File: src/rtl/multicycle_controller_if.sv
// multicycle_controller_if: control/handshake bundle between the multicycle controller and its datapath
interface multicycle_controller_if #(
    parameter int DEC_W = 6,
    parameter int CNT_W = 32
);
    logic [DEC_W-1:0] dec_inst;
    logic             zero, imem_ready, dmem_ready;
    logic             pc_write_en, ir_write_en, reg_write_en, reg_of_en;
    logic             mem_write_en, mem_read_en, imem_req;
    logic [1:0]       alu_sel, gpr_write_addr_sel, gpr_write_data_sel, ext_ctl, npc_sel;
    logic             alu_src_ctl, halt_sig, bus_err, bad_inst;
    logic [CNT_W-1:0] inst_count;
    logic [2:0]       state;
    modport master (
        input  dec_inst, zero, imem_ready, dmem_ready,
        output pc_write_en, ir_write_en, reg_write_en, reg_of_en, mem_write_en, mem_read_en,
               imem_req, alu_sel, gpr_write_addr_sel, gpr_write_data_sel, ext_ctl, npc_sel,
               alu_src_ctl, halt_sig, bus_err, bad_inst, inst_count, state
    );
    modport slave (
        output dec_inst, zero, imem_ready, dmem_ready,
        input  pc_write_en, ir_write_en, reg_write_en, reg_of_en, mem_write_en, mem_read_en,
               imem_req, alu_sel, gpr_write_addr_sel, gpr_write_data_sel, ext_ctl, npc_sel,
               alu_src_ctl, halt_sig, bus_err, bad_inst, inst_count, state
    );
endinterface

File: src/rtl/multicycle_controller.sv
// multicycle_controller: FETCH/DECODE/EXEC/MEM/WB sequencer with memory watchdog, retire counter and sticky halt/error
module multicycle_controller #(
    parameter int DEC_W   = 6,
    parameter int TIMEOUT = 255,
    parameter int CNT_W   = 32
) (
    input logic clk,
    input logic reset,
    multicycle_controller_if.master bus
);
    localparam logic [DEC_W-1:0] I_ADDU = DEC_W'(1), I_SUBU = DEC_W'(2), I_SLT = DEC_W'(3),
        I_ORI = DEC_W'(4), I_LUI = DEC_W'(5), I_ADDI = DEC_W'(6), I_LW = DEC_W'(7),
        I_SW = DEC_W'(8), I_BEQ = DEC_W'(9), I_J = DEC_W'(10), I_JAL = DEC_W'(11),
        I_JR = DEC_W'(12), I_HLT = DEC_W'(13);
    localparam logic [1:0] A_ADD = 2'd0, A_SUB = 2'd1, A_OR = 2'd2, A_SLT = 2'd3;
    localparam logic [1:0] W_RT = 2'd0, W_RD = 2'd1, W_RA = 2'd2;
    localparam logic [1:0] D_ALU = 2'd0, D_MEM = 2'd1, D_PC = 2'd2;
    localparam logic S_EXT = 1'b0, S_GPR = 1'b1;
    localparam logic [1:0] E_SIGN = 2'd0, E_ZERO = 2'd1, E_LUI = 2'd2;
    localparam logic [1:0] N_NORM = 2'd0, N_REL = 2'd1, N_IRR = 2'd2, N_REG = 2'd3;
    localparam int WW = $clog2(TIMEOUT + 2);

    typedef enum logic [2:0] {FETCH, DECODE, EXEC, MEM, WB, HALT} state_t;

    state_t           st, st_n;
    logic [DEC_W-1:0] op_q, op;
    logic [WW-1:0]    wcnt;
    logic [CNT_W-1:0] cnt;
    logic             halt_q, berr_q, known, rtype, jump, waiting, timeout_hit, retire;

    // DECODE sees the live decoder output; later states use the latched copy
    assign op          = (st == DECODE) ? bus.dec_inst : op_q;
    assign known       = op inside {[I_ADDU:I_HLT]};
    assign rtype       = op == I_ADDU || op == I_SUBU || op == I_SLT;
    assign jump        = op == I_J || op == I_JR || op == I_JAL;
    assign waiting     = (st == FETCH && !bus.imem_ready) || (st == MEM && !bus.dmem_ready);
    assign timeout_hit = TIMEOUT != 0 && waiting && (32'(wcnt) + 32'd1 == 32'(TIMEOUT));
    assign retire      = (st_n == FETCH && st != FETCH && !(st == DECODE && !known)) ||
                         (st == DECODE && op == I_HLT);
    assign bus.state      = st;
    assign bus.inst_count = cnt;
    assign bus.halt_sig   = halt_q;
    assign bus.bus_err    = berr_q;

    always_ff @(posedge clk) begin
        if (reset) begin
            st     <= FETCH;
            op_q   <= '0;
            wcnt   <= '0;
            cnt    <= '0;
            halt_q <= 1'b0;
            berr_q <= 1'b0;
        end else begin
            st   <= st_n;
            wcnt <= (waiting && st_n == st) ? wcnt + 1'b1 : '0;
            cnt  <= cnt + CNT_W'(retire);
            if (st == DECODE) op_q <= bus.dec_inst;
            if (st_n == HALT) halt_q <= 1'b1;
            if (timeout_hit) berr_q <= 1'b1;
        end
    end

    always_comb begin
        st_n                   = st;
        bus.pc_write_en        = 1'b0;
        bus.ir_write_en        = 1'b0;
        bus.reg_write_en       = 1'b0;
        bus.reg_of_en          = 1'b0;
        bus.mem_write_en       = 1'b0;
        bus.mem_read_en        = 1'b0;
        bus.imem_req           = 1'b0;
        bus.bad_inst           = 1'b0;
        bus.alu_sel            = A_ADD;
        bus.gpr_write_addr_sel = W_RT;
        bus.gpr_write_data_sel = D_ALU;
        bus.alu_src_ctl        = S_EXT;
        bus.ext_ctl            = E_SIGN;
        bus.npc_sel            = N_NORM;
        if (!reset && st inside {DECODE, EXEC, MEM, WB}) begin
            bus.alu_sel            = (op == I_SUBU || op == I_BEQ) ? A_SUB :
                                     op == I_SLT ? A_SLT : op == I_ORI ? A_OR : A_ADD;
            bus.gpr_write_addr_sel = rtype ? W_RD : op == I_JAL ? W_RA : W_RT;
            bus.gpr_write_data_sel = op == I_LW ? D_MEM : op == I_JAL ? D_PC : D_ALU;
            bus.alu_src_ctl        = (rtype || op == I_BEQ) ? S_GPR : S_EXT;
            bus.ext_ctl            = op == I_ORI ? E_ZERO : op == I_LUI ? E_LUI : E_SIGN;
        end
        if (!reset) begin
            case (st)
                FETCH: begin
                    bus.imem_req    = 1'b1;
                    bus.ir_write_en = bus.imem_ready;
                    bus.pc_write_en = bus.imem_ready;
                    st_n            = bus.imem_ready ? DECODE : FETCH;
                end
                DECODE: begin
                    bus.bad_inst     = !known;
                    bus.pc_write_en  = jump;
                    bus.reg_write_en = op == I_JAL;
                    bus.npc_sel      = op == I_JR ? N_REG : jump ? N_IRR : N_NORM;
                    st_n             = (!known || jump) ? FETCH : op == I_HLT ? HALT : EXEC;
                end
                EXEC: begin
                    bus.pc_write_en = op == I_BEQ && bus.zero;
                    bus.npc_sel     = (op == I_BEQ && bus.zero) ? N_REL : N_NORM;
                    st_n            = op == I_BEQ ? FETCH : (op == I_LW || op == I_SW) ? MEM : WB;
                end
                MEM: begin
                    bus.mem_write_en = op == I_SW;
                    bus.mem_read_en  = op == I_LW;
                    st_n             = !bus.dmem_ready ? MEM : op == I_LW ? WB : FETCH;
                end
                WB: begin
                    bus.reg_write_en = 1'b1;
                    bus.reg_of_en    = op == I_ADDI;
                    st_n             = FETCH;
                end
                default: st_n = HALT;
            endcase
            if (timeout_hit) st_n = HALT;
        end
    end
endmodule
File: src/flat_wrapper.sv
// flat-port wrapper written by rule: the top's interface ports become plain ports
module multicycle_controller_flat 
#(
    parameter int DEC_W   = 6,
    parameter int TIMEOUT = 255,
    parameter int CNT_W   = 32
)
  (clk, reset, bus_dec_inst, bus_zero, bus_imem_ready, bus_dmem_ready, bus_pc_write_en, bus_ir_write_en, bus_reg_write_en, bus_reg_of_en, bus_mem_write_en, bus_mem_read_en, bus_imem_req, bus_alu_sel, bus_gpr_write_addr_sel, bus_gpr_write_data_sel, bus_ext_ctl, bus_npc_sel, bus_alu_src_ctl, bus_halt_sig, bus_bus_err, bus_bad_inst, bus_inst_count, bus_state);
  multicycle_controller_if #(.DEC_W(DEC_W), .CNT_W(CNT_W)) bus_i ();
  input logic clk;
  input logic reset;
  input wire logic [$bits(bus_i.dec_inst)-1:0] bus_dec_inst;
  input wire logic [$bits(bus_i.zero)-1:0] bus_zero;
  input wire logic [$bits(bus_i.imem_ready)-1:0] bus_imem_ready;
  input wire logic [$bits(bus_i.dmem_ready)-1:0] bus_dmem_ready;
  output wire logic [$bits(bus_i.pc_write_en)-1:0] bus_pc_write_en;
  output wire logic [$bits(bus_i.ir_write_en)-1:0] bus_ir_write_en;
  output wire logic [$bits(bus_i.reg_write_en)-1:0] bus_reg_write_en;
  output wire logic [$bits(bus_i.reg_of_en)-1:0] bus_reg_of_en;
  output wire logic [$bits(bus_i.mem_write_en)-1:0] bus_mem_write_en;
  output wire logic [$bits(bus_i.mem_read_en)-1:0] bus_mem_read_en;
  output wire logic [$bits(bus_i.imem_req)-1:0] bus_imem_req;
  output wire logic [$bits(bus_i.alu_sel)-1:0] bus_alu_sel;
  output wire logic [$bits(bus_i.gpr_write_addr_sel)-1:0] bus_gpr_write_addr_sel;
  output wire logic [$bits(bus_i.gpr_write_data_sel)-1:0] bus_gpr_write_data_sel;
  output wire logic [$bits(bus_i.ext_ctl)-1:0] bus_ext_ctl;
  output wire logic [$bits(bus_i.npc_sel)-1:0] bus_npc_sel;
  output wire logic [$bits(bus_i.alu_src_ctl)-1:0] bus_alu_src_ctl;
  output wire logic [$bits(bus_i.halt_sig)-1:0] bus_halt_sig;
  output wire logic [$bits(bus_i.bus_err)-1:0] bus_bus_err;
  output wire logic [$bits(bus_i.bad_inst)-1:0] bus_bad_inst;
  output wire logic [$bits(bus_i.inst_count)-1:0] bus_inst_count;
  output wire logic [$bits(bus_i.state)-1:0] bus_state;
  assign bus_i.dec_inst = bus_dec_inst;
  assign bus_i.zero = bus_zero;
  assign bus_i.imem_ready = bus_imem_ready;
  assign bus_i.dmem_ready = bus_dmem_ready;
  assign bus_pc_write_en = bus_i.pc_write_en;
  assign bus_ir_write_en = bus_i.ir_write_en;
  assign bus_reg_write_en = bus_i.reg_write_en;
  assign bus_reg_of_en = bus_i.reg_of_en;
  assign bus_mem_write_en = bus_i.mem_write_en;
  assign bus_mem_read_en = bus_i.mem_read_en;
  assign bus_imem_req = bus_i.imem_req;
  assign bus_alu_sel = bus_i.alu_sel;
  assign bus_gpr_write_addr_sel = bus_i.gpr_write_addr_sel;
  assign bus_gpr_write_data_sel = bus_i.gpr_write_data_sel;
  assign bus_ext_ctl = bus_i.ext_ctl;
  assign bus_npc_sel = bus_i.npc_sel;
  assign bus_alu_src_ctl = bus_i.alu_src_ctl;
  assign bus_halt_sig = bus_i.halt_sig;
  assign bus_bus_err = bus_i.bus_err;
  assign bus_bad_inst = bus_i.bad_inst;
  assign bus_inst_count = bus_i.inst_count;
  assign bus_state = bus_i.state;
  multicycle_controller #(.DEC_W(DEC_W), .TIMEOUT(TIMEOUT), .CNT_W(CNT_W)) u_core (.clk(clk), .reset(reset), .bus(bus_i));
endmodule
File: config.mk
export PLATFORM = ihp-sg13g2
export DESIGN_NAME = multicycle_controller_flat
export DESIGN_NICKNAME = d
export VERILOG_FILES = /design/src/rtl/multicycle_controller_if.sv /design/src/rtl/multicycle_controller.sv /design/src/flat_wrapper.sv
export SDC_FILE = /design/constraint.sdc
export NUM_CORES = 1
export LEC_CHECK = 0
export BUFFER_PORTS_ARGS = -buffer_cell sg13g2_buf_4
export CORE_ASPECT_RATIO = 1.5
export CORE_UTILIZATION = 40
export CTS_CLUSTER_DIAMETER = 40
export DETAILED_ROUTE_END_ITERATION = 7
export PLACE_DENSITY = 0.68
export SYNTH_ARGS = -nofsm -noshare
export SYNTH_HDL_FRONTEND = slang
export SYNTH_SLANG_ARGS = --single-unit
File: constraint.sdc
create_clock -name clk -period 3 [get_ports clk]
set_clock_uncertainty 0.2 [all_clocks]
set_input_delay 0.3 -clock clk [delete_from_list [all_inputs] [get_ports clk]]
set_output_delay 0.3 -clock clk [all_outputs]
set_load 0.01 [all_outputs]
Word-level counts from Yosys, hierarchy flattened:

Cells that the tools add are included.

* bits in registers: 52
* input bits: 11
* output and inout bits: 56
* word-level logic and storage cells: 109

* add/sub/neg operators: 3
* order comparisons: 2
* eq/ne operators: 20
* muxes and demuxes: 46
* bitwise gates (word level): 1
* reductions and logical operators: 31

Operators with widths (number)
* $eq 6x4->1 const B: 6
* $add 32x1->32: 1
* $eq 32x8->1 const B: 1
* $mux 2: 15
* $eq 6x3->1 const B: 4
* $mux 3: 8
* $mux 1: 18
* $pmux 3 s5: 1
* $eq 6x2->1 const B: 2
* $logic_and 1x1->1: 11
* $add 9x1->10 const B: 1
* $logic_or 1x1->1: 10
* $add 9x1->9 const B: 1
* $eq 3x2->1 const B: 2
* $eq 3x3->1 const B: 2
* $eq 6x1->1 const B: 1
* $ge 6x1->1 const B: 1
* $le 6x4->1 const B: 1
* $logic_not 3->1: 2
* $mux 6: 1
* $logic_not 1->1: 5
* $pmux 2 s2: 1
* $reduce_bool 4->1: 1
* $eq 3x1->1 const B: 1
* other kinds (6): 6

Logic depth before layout (Yosys ltp):

Gate-level depths: netlist of the first run.

* depth in word-level cells: 15
* depth in mapped cells: 11
* gate-level depth less buffers: 8

Least setup slack after synthesis of the first run:

OpenSTA, ideal clock, no wires.

* kind: reg2out
* from: register u_core.st[1], in the netlist u_core.bus.state[1]
* to: output port bus_pc_write_en
* arrival: 1.396 ns
* required time: 2.500 ns
* slack: 1.104 ns
* cell stages (with the launch flop): 10
* path buffers: 3
* path through: dfrbpq_1 -> buf_8 -> buf_1 -> nand2b_1 -> buf_1 -> mux2_1 -> nor3_1 -> a21oi_1 -> nor4_1 -> or3_1

* cells in the longest elaborated chain, start to end: 7
* elaborated cells on any way between the ends: 13
* those cells by class: eq/ne (6); mux (3); reduce/logical (4)

Ends and longest elaborated chain
* start, declared: RTL line multicycle_controller.sv:25 `state_t st, st_n;`
* start signal, assigned: RTL line multicycle_controller.sv:54 `st <= st_n;`
* $eq 3x1->1: RTL line multicycle_controller.sv:32, multicycle_controller.sv:88
* $mux 6: RTL line multicycle_controller.sv:32 `assign op = (st == DECODE) ? bus.dec_inst : op_q;`
* $eq 6x4->1: RTL line multicycle_controller.sv:35 `assign jump = op == I_J || op == I_JR || op == I_JAL;`
* $logic_or 1x1->1 (2 in series): RTL line multicycle_controller.sv:35
* $pmux 1 s3 (*): RTL line multicycle_controller.sv:88 `case (st)`
* $mux 1 (*): RTL line multicycle_controller.sv:87 `if (!reset) begin`
* end, declared: RTL line flat_wrapper.sv:16 `output wire logic [$bits(bus_i.pc_write_en)-1:0] bus_pc_write_en;`

Mark *: on every way between the ends. The rest lies on a longest branch, timed or not.

Worst setup path after layout of the first run:

* from: register u_core.st[0], in the netlist u_core.bus.state[0]
* to: output port bus_mem_write_en

* cells in the longest elaborated chain, start to end: 5
* elaborated cells on any way between the ends: 6
* those cells by class: eq/ne (3); mux (3)

Ends and longest elaborated chain
* $eq 3x1->1: RTL line multicycle_controller.sv:32
* $mux 6: RTL line multicycle_controller.sv:32
* $eq 6x4->1: RTL line multicycle_controller.sv:108 `bus.mem_write_en = op == I_SW;`
* $mux 1 (*): RTL line multicycle_controller.sv:88
* $mux 1 (*): RTL line multicycle_controller.sv:87
* end, declared: RTL line flat_wrapper.sv:20 `output wire logic [$bits(bus_i.mem_write_en)-1:0] bus_mem_write_en;`

Marked as above.

==> results of run 1 <==
## final timing paths
check,startpoint,to,cells past startpoint
worst max-delay path,u_core.bus.state[0],bus_mem_write_en,10
worst min-delay path,u_core.bus.halt_sig,u_core.bus.halt_sig,2
worst max register to register,u_core.bus.state[1],u_core.bus.inst_count[18],9
worst min register to register,u_core.bus.halt_sig,u_core.bus.halt_sig,2
## flip-flops by register name, summed over array words and instances, names as in the netlist
name,cells
u_core.bus.bus_err,1
u_core.bus.halt_sig,1
u_core.bus.inst_count,32
u_core.wcnt,9
u_core.op_q,6
u_core.bus.state,3
## cells by family after synthesis
kind of cell | after synthesis
simple gates | 236
compound gates | 47
mux | 27
flops | 52
other cells | 1
buf+inv | 49
xor+xnor | 11
## power groups by stage
| stage | clock [mW] | sequential [mW] | combinational, mW |
|---|---|---|---|
| floorplan | 0 | 0.964 | 0.100 |
| global placement | 0 | 0.965 | 0.133 |
| detailed placement | 0 | 0.966 | 0.135 |
| CTS | 0.414 | 0.956 | 0.135 |
| global route | 0.442 | 0.956 | 0.152 |
| finish | 0.404 | 0.956 | 0.137 |
## final cells by class
class                           count  area share
Inverter                           15      0.0109
Clock inverter                      4     0.00284
Clock buffer                        9      0.0276
Sequential cell                    52       0.332
Tie cell                           52      0.0491
Timing Repair Buffer               94       0.151
Multi-Input combinational cell    321       0.427
## cells in the final DEF (no fill, tap or decap), types with 7 or more instances in the layout
cell type and instances:
nor2b_1 33, nand4_1 16, nor4_1 15, nand2b_1 10, buf_4 66, a21oi_1 21
dfrbpq_1 52, and2_1 7, mux2_1 27, nor3_1 12, buf_1 28, or2_1 8
and3_1 7, buf_8 9, nor2_1 66, nand2_1 25, tiehi 52, nand3_1 17
inv_1 18, and4_1 8, o21ai_1 15
## through the flow
| step | util | instance area, µm² | total power, mW | cells | worst slack [ns] |
|---|---|---|---|---|---|
| after global placement | 0.484 | 7440 | 1.10 | 534 | 0.795 |
| after floorplan | - | 6630 | 1.06 | 474 | 1.10 |
| after CTS | 0.499 | 7680 | 1.51 | 547 | 0.626 |
| final | 0.499 | 7680 | 1.50 | 547 | 0.601 |
| after global routing | 0.499 | 7680 | 1.55 | 547 | 0.444 |
| after detailed placement | 0.484 | 7440 | 1.10 | 534 | 0.796 |
## critical path, stage by stage (launching register included)
cell	delay, ns
dfrbpq_1	0.19
buf_1	0.16
buf_1	0.15
nor2b_2	0.14
nand2b_1	0.10
buf_1	0.16
buf_1	0.18
nor4_1	0.16
a21oi_1	0.10
nor4_1	0.21
buf_4	0.16
## layer usage
layer,up-vias,global-route usage
Metal5,-,0
Metal2,1410,0.194
Metal4,0,0
Metal3,60,0.0884
Metal1,1682,-
==> impl_metrics.yaml, run 1 <==
synth:
  synth_common_cells: "66 x nor2_1, 52 x dfrbpq_1, 33 x nor2b_1, 27 x mux2_1"
  synthXorXnorAreaFrac: 0.0255
  yosysMostFrequentCell: "nor2_1"
  synth_cell_types: 36
  synth_top_area_frac: 0.407
  synthFlopType: "dfrbpq_1"
  synth_compound_area_frac: 0.0756
  synth_warnings: 1
  muxShareOfSynthArea: 0.0782
  synth_comb_area_leader: "simple AND/OR/NAND/NOR gates"
  syn_area_per_cell_um2: 14.8
  synth_seq_area_share: 0.407
  synthSimpleGateAreaFrac: 0.344
  synth_area_um2: 6260
  syn-instance-count: 423
  ys_seq_elements: 52
  synthTopCellsByArea: "dfrbpq_1 41%, mux2_1 7.8%, nor2_1 7.7%"
  synth_top_cell_by_area: "dfrbpq_1"
setup_path:
  critPathCaptureType: "output pin"
  start_kind: "flip-flop"
  ff2ff_setup_slack_ns: 0.77
  crit_path_max_fanout: 8
  crit_arrival_ns: 1.90
  critical_path_class: "flip-flop to output pin"
  critical_path_required_ns: 2.50
sta:
  period_share: 0.800
  slew_viol_final: 0
  fmax_mhz: 417
  hold_violations: 0
  maxSlewHeadroom: 0.843
  fin_tns_setup_ns: 0
  max_slew.worst_pin.slew_ns: 0.394
  drv_fanout: 0
  report.final.setup_viol: 0
  timing.hold.ws_ns: 0.0944
  rsz0062_at_grt: "no"
  min_period_ns: 2.40
floorplanning:
  die_h_um: 188
  chipWidth_um: 137
  io_pins: 67
  taps: 0
  num_rows: 40
  coreArea_um2: 15400
  initial_core_util: 0.407
  dieArea_um2: 25800
grt:
  grt_max_degree: 9
  grt_use_total: 0.0671
  antenna_found_initial: 0
  grt_pass1_wl_um: 19800
  grt_pass1_vias: 3089
  grt.overflow.total: 0
detailed_routing:
  wl_per_cell_um: 22.7
  routed_wirelength_um: 12400
  via_count: 3152
  vias_per_cell: 5.76
  antenna_left: 0
  metal3_length_um: 4670
  initialDrtViolationCount: 194
  first_pass_iters: 4
  drcViolationCount: 0
  highest_layer: "Metal4"
  wl_metal2_um: 7510
  dr_wl_metal4_um: 245
clock_tree:
  holdBufCountCts: 0
  cts_resized: 0
  cts_sinks: 52
  numCtsBuffers: 9
  clk_pin_slew_ns: 0.03
  clk_path_buf_depth: 2
  root_buffer: "buf_8"
  clock_latency_ns: 0.18
  cts_tree: "done"
  htree_levels: 3
  cts_setup_buffers: 0
placed_design:
  finalWeightedCongestion: 0.502
  dpl.hpwl_um: 10000
  port_buffers: 66
power_and_ir_drop:
  pwr_density_cell_nw_per_um2: 195
  ir_drop_mv: 1.26
  power.share.sequential: 0.639
  p_int_mw: 1.23
  switchingPower_uw: 270
  swShare: 0.180
  clock_power_share: 0.270
  comb_power_share: 0.092
  p_leak_nw: 511
hold_path:
  hp-class: "flip-flop to flip-flop"
finish:
  area_delta_synth_final_pct: 22.6
  regArea_um2: 2550
  multi_input_area_um2: 3270
  fillers: 949
  drive_gt1_frac: 0.152
  nets: 556
  n_antenna_cell: 0
run:
  cap_viol_max_count: 0
outcome:
  status: "finished, final reports clean"
Note: power is estimated with default switching activity, not from simulation.
==> run 2: changes to the inputs <==
Clock period 3 ns to 2.24 ns, I/O delays scaled along.
==> impl_metrics.yaml, run 2 (synthesis results as in run 1) <==
clock_tree:
  clock_latency_ns: 0.18
  clk_path_buf_depth: 2
  clk_pin_slew_ns: 0.04
  cts_sinks: 52
  numCtsBuffers: 9
  htree_levels: 3
  root_buffer: "buf_8"
  cts_tree: "done"
finish:
  drive_gt1_frac: 0.167
  nets: 560
  n_antenna_cell: 0
  finish.utilization: 0.503
  area_delta_synth_final_pct: 23.7
  largest_register_ffs: 32
  final_cell_mix: "66 x nor2_1, 66 x buf_4, 52 x tiehi, 51 x dfrbpq_1, 33 x nor2b_1"
setup_path:
  critPathCaptureType: "output pin"
  crit_arrival_ns: 1.65
  critical_path_class: "flip-flop to output pin"
  crit_path_max_fanout: 8
  start_kind: "flip-flop"
  critical_path_required_ns: 1.82
detailed_routing:
  via_count: 3114
  wl_per_cell_um: 22.2
  vias_per_cell: 5.65
  initialDrtViolationCount: 252
  drcViolationCount: 0
  routed_wirelength_um: 12300
  first_pass_iters: 4
  antenna_left: 0
placed_design:
  dpl.hpwl_um: 10000
  finalWeightedCongestion: 0.497
  port_buffers: 66
power_and_ir_drop:
  p_leak_nw: 505
  pwr_density_cell_nw_per_um2: 259
  ir_drop_mv: 4.60
sta:
  fmax_mhz: 481
  drv_fanout: 0
  period_share: 0.928
  report.final.setup_viol: 0
  maxSlewHeadroom: 0.830
  min_period_ns: 2.08
  fin_tns_setup_ns: 0
  slew_viol_final: 0
  hold_violations: 0
  rsz0062_at_grt: "no"
  max_slew.worst_pin.slew_ns: 0.426
floorplanning:
  dieArea_um2: 25800
  die_h_um: 188
  num_rows: 40
  initial_core_util: 0.407
  taps: 0
  io_pins: 67
  coreArea_um2: 15400
  chipWidth_um: 137
grt:
  grt.overflow.total: 0
  grt_pass1_wl_um: 19900
  grt_pass1_vias: 3144
  grt_max_degree: 9
  grt_use_total: 0.0669
  antenna_found_initial: 0
hold_path:
  hp-class: "primary input to flip-flop"
outcome:
  status: "finished, final reports clean"
run:
  cap_viol_max_count: 0
==> run 2: path summary, 6_finish.rpt <==
path / start / to / slack [ns] / cells past startpoint
max: u_core.bus.state[0] / bus_gpr_write_data_sel[1] / 0.16 / 9
min: bus_dec_inst[4] / u_core.op_q[4] / 0.02 / 3
max reg2reg: u_core.bus.inst_count[2] / u_core.bus.inst_count[30] / 0.21 / 8
min reg2reg: u_core.bus.halt_sig / u_core.bus.halt_sig / 0.10 / 2
==> run 2: repair_timing <==
action | CTS | global route
resized for setup | 1 | 5
hold buffers | 0 | 0
gates cloned | 0 | 0
setup buffers | 0 | 0
endpoints found under the setup margin | 1 | 13
==> run 2: layer usage <==
layer   track usage  vias to the layer above  wire (µm)
Metal1            -                     1689          -
Metal2        0.190                     1359       7160
Metal3       0.0903                       66       4630
Metal4            0                        0        461
Metal5            0                        -          0
==> run 2: through the flow <==
step	worst slack (ns)	cell area [µm²]	total power [mW]	hold WS [ns]	cells
after global routing	0.000303	7740	2.08	0.0100	551
after global placement	0.224	7480	1.47	0.0877	538
after CTS	0.0358	7710	2.02	0.00918	551
after floorplan	0.420	6630	1.43	0.0856	474
after detailed placement	0.177	7480	1.47	0.0877	538
final	0.162	7740	2.01	0.0224	551
==> run 2: power breakdown <==
part           switching [mW]  internal, mW
Combinational           0.112        0.0730
Clock                   0.237         0.301
Sequential             0.0100          1.27
Total                   0.359          1.65
==> run 2: layout make-up <==
| type | count | area [µm²] |
|---|---|---|
| fillers | 957 | 7640 |
| clock inverters | 4 | 21.8 |
| multi-input cells | 321 | 3300 |
| repair buffers | 98 | 1200 |
| inverters | 15 | 83.5 |
| tie cells | 52 | 377 |
| clock buffers | 9 | 212 |
| flip-flops and latches | 52 | 2550 |
==> run 2: worst max-delay path, cell delays in order, from the launching register on <==
cell	delay (ns)
dfrbpq_2	0.23
buf_2	0.13
nor2b_2	0.14
nand2b_1	0.16
buf_1	0.18
nor3_1	0.12
a21oi_1	0.12
nor2b_1	0.12
nor2b_1	0.16
buf_4	0.13
==> run 3: changes to the inputs <==
Settings changed: CTS_BUF_LIST set to sg13g2_buf_8.
Clock period 2.24 ns to 2.07 ns, I/O delays scaled along.
==> impl_metrics.yaml, run 3 (synthesis results as in run 1) <==
outcome:
  status: "finished, final reports clean"
detailed_routing:
  drcViolationCount: 0
  antenna_left: 0
  initialDrtViolationCount: 242
  routed_wirelength_um: 12400
  first_pass_iters: 4
  vias_per_cell: 5.69
  via_count: 3215
  wl_per_cell_um: 22.0
sta:
  hold_violations: 0
  fin_tns_setup_ns: 0
  report.final.setup_viol: 0
  fmax_mhz: 510
  min_period_ns: 1.96
  timing.hold.ws_ns: 0.0300
  max_slew.worst_pin.slew_ns: 0.250
  fin_ws_ns: 0.110
  period_share: 0.947
  rsz0062_at_grt: "no"
  maxSlewHeadroom: 0.900
  slew_viol_final: 0
  drv_fanout: 0
power_and_ir_drop:
  clock_power_share: 0.267
  swShare: 0.179
  ir_drop_mv: 2.55
  p_total_mw: 2.18
  comb_power_share: 0.096
  power.share.sequential: 0.637
  switchingPower_uw: 389
  pwr_density_cell_nw_per_um2: 276
  p_leak_nw: 501
  p_int_mw: 1.79
setup_path:
  cpPeakStageDelay_ns: 0.37
  critPathBufInv: 6
  cp_slowest_cell: "dlygate4sd3_1"
  start_kind: "primary input"
  crit_arrival_ns: 1.55
  critical_path_required_ns: 1.66
  crit_chain: "dlygate4sd3_1, buf_4, buf_1, buf_1, buf_2, nor3_1, and4_1, buf_4"
  worst-path-stages: 8
  ff2ff_path_depth: 10
  critPathTopFamily: "buffers and inverters"
  critical_path_class: "primary input to output pin"
  crit_path_max_fanout: 8
  critPathCaptureType: "output pin"
grt:
  grt_pass1_vias: 3142
  grt.overflow.total: 0
  grt_max_degree: 9
  grt_pass1_wl_um: 20000
  grt_use_total: 0.0676
  antenna_found_initial: 0
placed_design:
  port_buffers: 66
  dpl.hpwl_um: 10000
  pre_cts_slack_ns: 0.0585
  finalWeightedCongestion: 0.500
floorplanning:
  num_rows: 40
  io_pins: 67
  taps: 0
  dieArea_um2: 25800
  die_h_um: 188
  initial_core_util: 0.407
  chipWidth_um: 137
  coreArea_um2: 15400
clock_tree:
  clk_path_buf_depth: 2
  root_buffer: "buf_8"
  htree_levels: 3
  cts_sinks: 52
  clk_pin_slew_ns: 0.03
  cts_tree: "done"
  clock_latency_ns: 0.18
  numCtsBuffers: 9
finish:
  area_delta_synth_final_pct: 26.3
  n_antenna_cell: 0
  regArea_um2: 2550
  drive_gt1_frac: 0.177
  fillers: 934
  finish.utilization: 0.514
  nets: 574
  multi_input_area_um2: 3330
  largest_register_ffs: 32
  final_cell_mix: "66 x buf_4, 65 x nor2_1, 52 x tiehi, 51 x dfrbpq_1, 34 x buf_1"
  mostFrequentLayoutCell: "buf_4"
hold_path:
  hp-class: "primary input to flip-flop"
  whs_path_depth: 3
run:
  cap_viol_max_count: 0
[run 3: per-stage QoR]
stage	std cells	cell area (µm²)
final	565	7910
after global routing	565	7910
after CTS	560	7810
after detailed placement	542	7510
after global placement	542	7510
after floorplan	474	6630
[run 3: final timing paths]
| check | start | slack, ns | endpoint |
|---|---|---|---|
| max | reset | 0.11 | bus_reg_of_en |
| min | bus_dec_inst[3] | 0.03 | u_core.op_q[3] |
| max reg2reg | u_core.bus.state[1] | 0.13 | u_core.bus.inst_count[18] |
| min reg2reg | u_core.bus.halt_sig | 0.10 | u_core.bus.halt_sig |
[run 3: what timing repair did]
item                                    CTS  global route
hold endpoints to repair                  5             0
hold buffers                              3             0
resized for setup                         2            12
setup buffers                             2             5
pin swaps                                 0             2
endpoints found under the setup margin   10            24
[run 3: layout make-up]
class | count | share of cell area
sequential | 52 | 0.322
inverter | 15 | 0.0106
timing repair buffer | 112 | 0.169
clock inverter | 4 | 0.00275
tie | 52 | 0.0477
clock buffer | 9 | 0.0268
multi-input combinational | 321 | 0.421
[run 3: layer usage]
layer   wire [µm]  GRT usage  part of all wire
Metal2       7330      0.195              0.59
Metal3       4630     0.0890              0.37
Metal4        468          0             0.038
Metal5          0          0                 0
[run 3: power groups by stage]
stage                     logic [mW]  clock network, mW  registers [mW]
after floorplan                0.145                  0            1.40
after global placement         0.193                  0            1.40
after detailed placement       0.194                  0            1.40
after CTS                      0.201              0.600            1.39
after global routing           0.233              0.637            1.39
final                          0.209              0.581            1.39
[run 3: tightest hold or removal path, stage by stage]
cell     delay (ns)
buf_4          0.07
nand2_1        0.04
a21oi_1        0.05
